`src/rtl/fetch_unit.sv`:
```
// rtl/fetch_unit.sv - instruction fetch stage: PC, imem read, decoder handoff, next-PC select
module fetch_unit #(
  parameter int PC_W     = 10,
  parameter int INST_W   = 9,
  parameter int START_PC = 0
) (
  input  logic              clk,
  input  logic              init,
  input  logic              start,
  output logic [PC_W-1:0]   imem_addr,
  output logic              imem_rd,
  input  logic [INST_W-1:0] imem_data,
  output logic [INST_W-1:0] inst,
  output logic              decoder_en,
  input  logic              stall,
  input  logic              pc_load,
  input  logic [PC_W-1:0]   pc_target,
  input  logic              pc_rel,
  input  logic [5:0]        pc_off,
  input  logic              done,
  output logic [PC_W-1:0]   pc,
  output logic              busy,
  output logic              halted
);

  typedef enum logic [2:0] {
    S_IDLE   = 3'd0,
    S_FETCH  = 3'd1,
    S_LATCH  = 3'd2,
    S_DECODE = 3'd3,
    S_EXEC   = 3'd4,
    S_HALT   = 3'd5
  } state_t;

  localparam logic [PC_W-1:0] START_PC_V = PC_W'(START_PC);
  localparam logic [PC_W-1:0] PC_ONE     = {{(PC_W-1){1'b0}}, 1'b1};

  state_t              state_q, state_d;
  logic [PC_W-1:0]     pc_q, pc_d;
  logic [INST_W-1:0]   inst_q, inst_d;
  logic [PC_W-1:0]     off_ext;

  // Offset is relative to the current instruction's PC; sum wraps modulo 2^PC_W.
  assign off_ext = {{(PC_W-6){pc_off[5]}}, pc_off};

  always_ff @(posedge clk) begin
    if (init) begin
      state_q <= S_IDLE;
      pc_q    <= START_PC_V;
      inst_q  <= '0;
    end else begin
      state_q <= state_d;
      pc_q    <= pc_d;
      inst_q  <= inst_d;
    end
  end

  always_comb begin
    state_d = state_q;
    pc_d    = pc_q;
    inst_d  = inst_q;
    case (state_q)
      S_IDLE: begin
        if (start) begin
          pc_d    = START_PC_V;
          state_d = S_FETCH;
        end
      end
      S_FETCH:  state_d = S_LATCH;
      S_LATCH: begin
        inst_d  = imem_data;
        state_d = S_DECODE;
      end
      S_DECODE: state_d = S_EXEC;
      S_EXEC: begin
        // Halt beats stall, stall masks redirects, absolute beats relative.
        if (done) begin
          state_d = S_HALT;
        end else if (!stall) begin
          state_d = S_FETCH;
          if (pc_load)     pc_d = pc_target;
          else if (pc_rel) pc_d = pc_q + off_ext;
          else             pc_d = pc_q + PC_ONE;
        end
      end
      S_HALT:   state_d = S_HALT;
      default:  state_d = S_IDLE;
    endcase
  end

  assign imem_addr  = pc_q;
  assign imem_rd    = (state_q == S_FETCH);
  assign decoder_en = (state_q == S_DECODE);
  assign inst       = inst_q;
  assign pc         = pc_q;
  assign halted     = (state_q == S_HALT);
  assign busy       = (state_q == S_FETCH) || (state_q == S_LATCH) ||
                      (state_q == S_DECODE) || (state_q == S_EXEC);

endmodule

```
`config.mk`:
```
export PLATFORM = ihp-sg13g2
export DESIGN_NAME = fetch_unit
export DESIGN_NICKNAME = d
export VERILOG_FILES = /design/src/rtl/fetch_unit.sv
export SDC_FILE = /design/constraint.sdc
export NUM_CORES = 1
export LEC_CHECK = 0
export BUFFER_PORTS_ARGS = -buffer_cell sg13g2_buf_2
export CORE_AREA = 18 18 95 98
export DETAILED_ROUTE_END_ITERATION = 10
export DIE_AREA = 0 0 113 116
export GPL_ROUTABILITY_DRIVEN = 0
export PLACE_DENSITY_LB_ADDON = 0.1
export RECOVER_POWER = 25
export SYNTH_ARGS = -nofsm -noshare
export SYNTH_HDL_FRONTEND = slang
export SYNTH_SLANG_ARGS = --single-unit
```
`constraint.sdc`:
```
create_clock -name clk -period 3.2 [get_ports clk]
set_input_delay 0.64 -clock clk [delete_from_list [all_inputs] [get_ports clk]]
set_output_delay 0.64 -clock clk [all_outputs]
set_load 0.05 [all_outputs]
```
==> metrics.yaml, run 1 <==
switching_share_pct: 23.49
antenna_found_initial: 0
fp-row-count: 20
finalHoldViolations: 0
postCtsSetupRepairBufs: 0
wl_metal4_um: 176
io_buffers: 64
route.metal3.wl_um: 2795
taps: 0
grt_pass1_vias: 1752
dp_cells: 319
critPathMaxFanout: 8
ant_nets: 0
power_frac_seq_pct: 61.8
max_freq_mhz: 486.3
fin_area_um2: 3832
instances_no_fill: 326
routedWlPerCell_um: 20.77
drt_iter0_drc: 141
yosysSeqAreaShare_pct: 34.66
seq_area_um2: 1078
synth.top_cell.area_share_pct: 34.66
cts_buffers: 5
clock_latency_ns: 0.19
worst_pin_slew_ns: 0.3816
gr-total-overflow: 0
timing.critical_path.buf_inv: 2
drc: 0
final.fill_count: 335
relSlewSlack_pct: 84.78
yosys.area.top_type: "dfrbpq_1"
timing.final.crit_share_pct: 64.26
vias: 1760
metal2_length_um: 3799
path_cells: "buf_2 -> nand2b_1 -> a221oi_1 -> a21oi_1 -> a221oi_1 -> buf_1 -> mux2_2 -> or4_1 -> nand3_1"
power_switching_uw: 151.3
tns_ns: 0
start_util_pct: 53.90
leakage_nw: 132.6
clockRootBuffer: "buf_4"
vias_per_cell: 5.399
synth_area_per_cell_um2: 12.90
synth.most_common_cell: "nand2_1"
cts_hold_buf: 0
grt_max_degree: 9
wirelength_um: 6772
post-dp-hpwl_um: 5569
power_density_nw_per_um2: 168.1
ys_types: 29
internal_power_uw: 492.8
max_cap_viol_count: 0
clock_skew_ns: 0.003115
io_pins: 65
yosys_warnings: 1
crit_path_max_incr_delay_ns: 0.29
criticalPathCategory: "input pin to flop"
comb_power_share_pct: 19.5
syn2layout_area_growth_pct: 23.22
holdPathStages: 2
crit_top_cell: "a221oi_1"
die_x_um: 113
grt_pass1_wl_um: 10780
vdd_ir_drop_max_mv: 1.692
min_path_type: "flop to flop"
cp_slowest_cell: "a221oi_1"
grt_usage_pct: 7.297
multi_input_area_um2: 1804
status: "finished clean"
slew_violations: 0
dr.pass1.iters: 4
core_um2: 5770
worstSetupPathDepth: 9
arrival_ns: 2.13
worst_r2r_path_depth: 9
cts_htree_levels: 2
ys.flop_type: "dfrbpq_1"
die-area_um2: 13110
die_y_um: 116
netlist_instances: 241
drv_fanout: 0
worstSetupEndpointType: "flop"
setup_viol: 0
placed_cell_area_um2: 3769
netlist_top_cells_count: "38 x nand2_1, 24 x a21oi_1, 22 x dfrbpq_1, 17 x buf_1, 16 x nor2_1"
synth.cell_area_um2: 3110
clk_pin_slew_ns: 0.04
start_kind: "input pin"
crit_family: "compound AO/OA/AOI/OAI gates"
crit_required_ns: 3.27
cts_resized: 0
period_minus_slack_ns: 2.056
drive_above_1_share_pct: 18.71
cts_sinks: 22
synth.area.top_cells: "dfrbpq_1 35%, nand2_1 8.9%, a21oi_1 7.0%"
cts_buffer_depth: 2
ys_ff_latch: 22
cts_tree: "built"
layout.nets: 358
power_frac_clock_pct: 18.7
antenna_cells: 0
grt_setup_unrepaired: "no"
## cells by family (layout without fill, tap and decap cells)
family / count (synthesis) / count (layout) / share of synthesized area, %
AO/OA/AOI/OAI: 59 / 59 / 19.30
XOR/XNOR: 8 / 8 / 3.735
buffers and inverters: 30 / 94 / 7.119
flip-flops: 22 / 22 / 34.66
multiplexers: 5 / 5 / 3.034
other: 1 / 22 / 0.2334
AND/OR/NAND/NOR: 116 / 116 / 31.92
## cells in the final DEF, fill, tap and decap left out, types with 8 or more instances in the layout
| master | instances |
|---|---|
| buf_1 | 23 |
| dfrbpq_1 | 22 |
| nor2_1 | 16 |
| o21ai_1 | 14 |
| a22oi_1 | 12 |
| a21oi_1 | 24 |
| nor3_1 | 10 |
| nand2b_1 | 12 |
| nand3_1 | 9 |
| nand2_1 | 38 |
| tiehi | 22 |
| buf_2 | 53 |
| and2_1 | 8 |
| inv_1 | 13 |
| nor2b_1 | 9 |
## metrics by stage
step / util (%) / hold slack [ns] / setup WS, ns / power [mW]
global placement: 65.31 / 0.2854 / 1.022 / 0.5283
finish: 66.42 / 0.2997 / 1.144 / 0.6442
global route: 66.42 / 0.3119 / 1.024 / 0.6734
floorplan: - / 0.3319 / 1.354 / 0.4869
CTS: 66.76 / 0.3046 / 1.153 / 0.6507
detailed placement: 65.31 / 0.2924 / 0.9495 / 0.5303
## power groups by stage
| stage | combinational, mW | clock [mW] | sequential (mW) |
|---|---|---|---|
| after global routing | 0.138 | 0.137 | 0.399 |
| after global placement | 0.126 | 0 | 0.403 |
| after floorplan | 0.0701 | 0 | 0.417 |
| after detailed placement | 0.127 | 0 | 0.403 |
| final | 0.126 | 0.121 | 0.398 |
| after CTS | 0.128 | 0.125 | 0.398 |
## worst register-to-register path, stage by stage (launching register included)
cell      delay, ns
dfrbpq_1       0.20
buf_1          0.15
a21o_1         0.16
a221oi_1       0.25
a21oi_1        0.08
a221oi_1       0.22
buf_1          0.22
mux2_2         0.22
or4_1          0.16
nand3_1        0.04
## metal layers
metal | up-vias | share of wire, % | track usage, %
Metal1 | 985 | - | -
Metal2 | 739 | 56 | 19.46
Metal3 | 36 | 41 | 10.61
Metal4 | 0 | 2.6 | 0
Metal5 | - | 0 | 0
## registers in the layout, summed over array words and instances, names as in the netlist
name,count
state_q,3
inst,9
imem_addr,10
## area by class of cell
class	count	share of cell area, %
Sequential cell	22	28.12
Inverter	11	1.563
Multi-Input combinational cell	188	47.06
Clock buffer	5	1.894
Tie cell	22	4.167
Clock inverter	2	0.2841
Timing Repair Buffer	76	16.90
## final timing paths
path	endpoint	slack (ns)	startpoint
worst max-delay path	imem_addr[7]$_SDFFE_PP0P_	1.14	pc_rel
worst min-delay path	inst[6]$_SDFFE_PP0P_	0.30	inst[6]$_SDFFE_PP0P_
worst max register to register	imem_addr[7]$_SDFFE_PP0P_	1.39	imem_addr[0]$_SDFFE_PP0P_
worst min register to register	inst[6]$_SDFFE_PP0P_	0.30	inst[6]$_SDFFE_PP0P_
No activity file was read; power rests on OpenSTA's default activity.
==> inputs of run 2 (changes only) <==
--- a/config.mk
+++ b/config.mk
@@ -6,9 +6,9 @@
 export NUM_CORES = 1
 export LEC_CHECK = 0
 export BUFFER_PORTS_ARGS = -buffer_cell sg13g2_buf_2
-export CORE_AREA = 18 18 95 98
+export CORE_AREA = 18 18 97 100
 export DETAILED_ROUTE_END_ITERATION = 10
-export DIE_AREA = 0 0 113 116
+export DIE_AREA = 0 0 115 118
 export GPL_ROUTABILITY_DRIVEN = 0
 export PLACE_DENSITY_LB_ADDON = 0.1
 export RECOVER_POWER = 25
==> constraint.sdc (replaced) <==
create_clock -name clk -period 2.1 [get_ports clk]
set_input_delay 0.42 -clock clk [delete_from_list [all_inputs] [get_ports clk]]
set_output_delay 0.42 -clock clk [all_outputs]
set_load 0.05 [all_outputs]
==> run 2 against run 1 <==
  * First-iteration DRC count shrank 32%
  * Non-clock buffer count grew 3
  * Power grew 53%
  * Hold slack lost 0.0020 ns
  * Wire length shrank 1.1%
  * Final area grew 0.62%
  * Final cell count grew 0.92%
  * Global-route usage shrank 0.24 points
  * Register-to-register slack lost 0.89 ns
  * Setup slack lost 0.76 ns
  * Largest power group unchanged
  * Highest routed layer unchanged
==> metrics.yaml, run 2 (same netlist as run 1, synthesis figures left out) <==
grt_max_degree: 9  # unchanged
cp_slowest_cell: "a221oi_1"
power_switching_uw: 232.0  # +53%
start_util_pct: 49.77  # -4.1 points
switching_share_pct: 23.60  # +0.11 points
vdd_ir_drop_max_mv: 1.974  # +17%
reg2reg_from: "imem_addr[1]$_SDFFE_PP0P_"
status: "finished clean"
drv_fanout: 0  # unchanged
ant_nets: 0  # unchanged
cts_htree_levels: 2  # unchanged
dr.pass1.iters: 4  # unchanged
power_frac_clock_pct: 19.0  # +0.3 points
clockRootBuffer: "buf_4"
holdPathStages: 2  # unchanged
multi_input_area_um2: 1804  # unchanged
leakage_nw: 163.5  # +23%
syn2layout_area_growth_pct: 23.98
io_buffers: 64  # unchanged
crit_required_ns: 2.17  # -1.10 ns
min_path_type: "flop to flop"
tns_ns: 0  # unchanged
slew_violations: 0  # unchanged
io_pins: 65  # unchanged
cts_sinks: 22  # unchanged
final.fill_count: 363  # +8.4%
critPathMaxFanout: 5  # -3
worst_r2r_path_depth: 8  # -1
taps: 0  # unchanged
worstSetupPathDepth: 9  # unchanged
finalHoldViolations: 0  # unchanged
grt_usage_pct: 7.058  # -0.24 points
vias_per_cell: 5.471  # +1.3%
postCtsSetupRepairBufs: 0  # unchanged
crit_path_max_incr_delay_ns: 0.26  # -0.03 ns
die_x_um: 115  # +1.8%
worstSetupEndpointType: "flop"
max_freq_mhz: 584.2
die_y_um: 118  # +1.7%
cts_tree: "built"
max_cap_viol_count: 0  # unchanged
post-dp-hpwl_um: 5413  # -2.8%
criticalPathCategory: "input pin to flop"
crit_family: "compound AO/OA/AOI/OAI gates"
fp-row-count: 21  # +5.0%
antenna_found_initial: 0  # unchanged
gr-total-overflow: 0  # unchanged
clk_pin_slew_ns: 0.04  # about the same
drc: 0  # unchanged
vias: 1800  # +2.3%
cts_resized: 0  # unchanged
comb_power_share_pct: 19.5  # about the same
drive_above_1_share_pct: 18.84  # +0.13 points
clock_latency_ns: 0.19  # about the same
largest_reg_flops: 10  # unchanged
arrival_ns: 1.78  # -0.35 ns
path_cells: "buf_2 -> nand2b_1 -> a221oi_1 -> a21oi_1 -> a221oi_1 -> buf_1 -> mux2_2 -> or4_1 -> nand3_1"
routedWlPerCell_um: 20.36  # -2.0%
seq_area_um2: 1078  # unchanged
holdWs_ns: 0.2977  # -0.002005 ns
setup_viol: 0  # unchanged
grt_setup_unrepaired: "no"
final_cell_mix: "54 x buf_2, 38 x nand2_1, 25 x buf_1"
timing.final.crit_share_pct: 81.50
grt_pass1_wl_um: 10950  # +1.6%
grt_pass1_vias: 1821  # +3.9%
wirelength_um: 6697  # -1.1%
core_um2: 6249  # +8.3%
power_frac_seq_pct: 61.6  # -0.2 points
power_density_nw_per_um2: 255.0  # +52%
antenna_cells: 0  # unchanged
layout_commonest_cell: "buf_2"
cts_buffer_depth: 2  # unchanged
relSlewSlack_pct: 84.38  # -0.40 points
timing.critical_path.buf_inv: 2  # unchanged
drt_iter0_drc: 96  # -32%
cts_hold_buf: 0  # unchanged
internal_power_uw: 751.0  # +52%
period_minus_slack_ns: 1.712
die-area_um2: 13570  # +3.5%
layout.nets: 361  # +0.84%
worst_pin_slew_ns: 0.3917  # +0.01004 ns
min_from: "inst[4]$_SDFFE_PP0P_"
crit_top_cell: "a221oi_1"
critPathLaunch: "pc_off[0]"
cts_buffers: 5  # unchanged
total_power_uw: 983.2  # +53%
clock_skew_ns: 0.002517  # -0.0005984 ns
start_kind: "input pin"
## run 2: changes by cell type in the layout (fill, tap and decap cells not counted), sizes merged
cell	delta
buf	+3
## run 2: power by group through the flow
stage / sequential [mW] / combinational [mW] / clock (mW)
global route: 0.607 / 0.211 / 0.216
CTS: 0.605 / 0.195 / 0.198
detailed placement: 0.613 / 0.195 / 0
finish: 0.605 / 0.191 / 0.187
global placement: 0.613 / 0.193 / 0
floorplan: 0.635 / 0.107 / 0
## run 2: metrics by stage
step           std cells  setup slack (ns)  util, %  instance area [um^2]
2_1_floorplan        262            0.4739        -                  3262
6_report             329            0.3884    61.70                  3856
3_5_place_dp         322            0.1787    60.66                  3790
3_3_place_gp         322            0.2441    60.66                  3790
5_1_grt              329            0.2752    61.70                  3856
4_1_cts              329            0.3944    61.99                  3874
## run 2: routing by layer
layer	up-vias	routed length [um]	track usage, %
Metal5	-	0	0
Metal3	28	2915	10.80
Metal1	997	-	-
Metal4	0	101	0
Metal2	775	3681	18.11
## run 2: worst paths after layout
check	endpoint	slack, ns
worst max-delay path	imem_addr[7]$_SDFFE_PP0P_	0.39
worst min-delay path	inst[4]$_SDFFE_PP0P_	0.30
worst max register to register	imem_addr[7]$_SDFFE_PP0P_	0.50
worst min register to register	inst[4]$_SDFFE_PP0P_	0.30
## run 2: layout make-up
class                      instances  area share (%)
timing repair buffer              79           17.41
sequential                        22           27.95
clock inverter                     2          0.2824
tie                               22           4.141
clock buffer                       5           1.882
inverter                          11           1.553
multi-input combinational        188           46.78
## run 2: worst register-to-register path, stage by stage, from the launching register on
cell and delay (ns):
dfrbpq_1 0.23, and2_1 0.13, a221oi_1 0.25, a21oi_1 0.08
a221oi_1 0.19, buf_1 0.18, mux2_2 0.21, or4_1 0.16
nand3_1 0.04
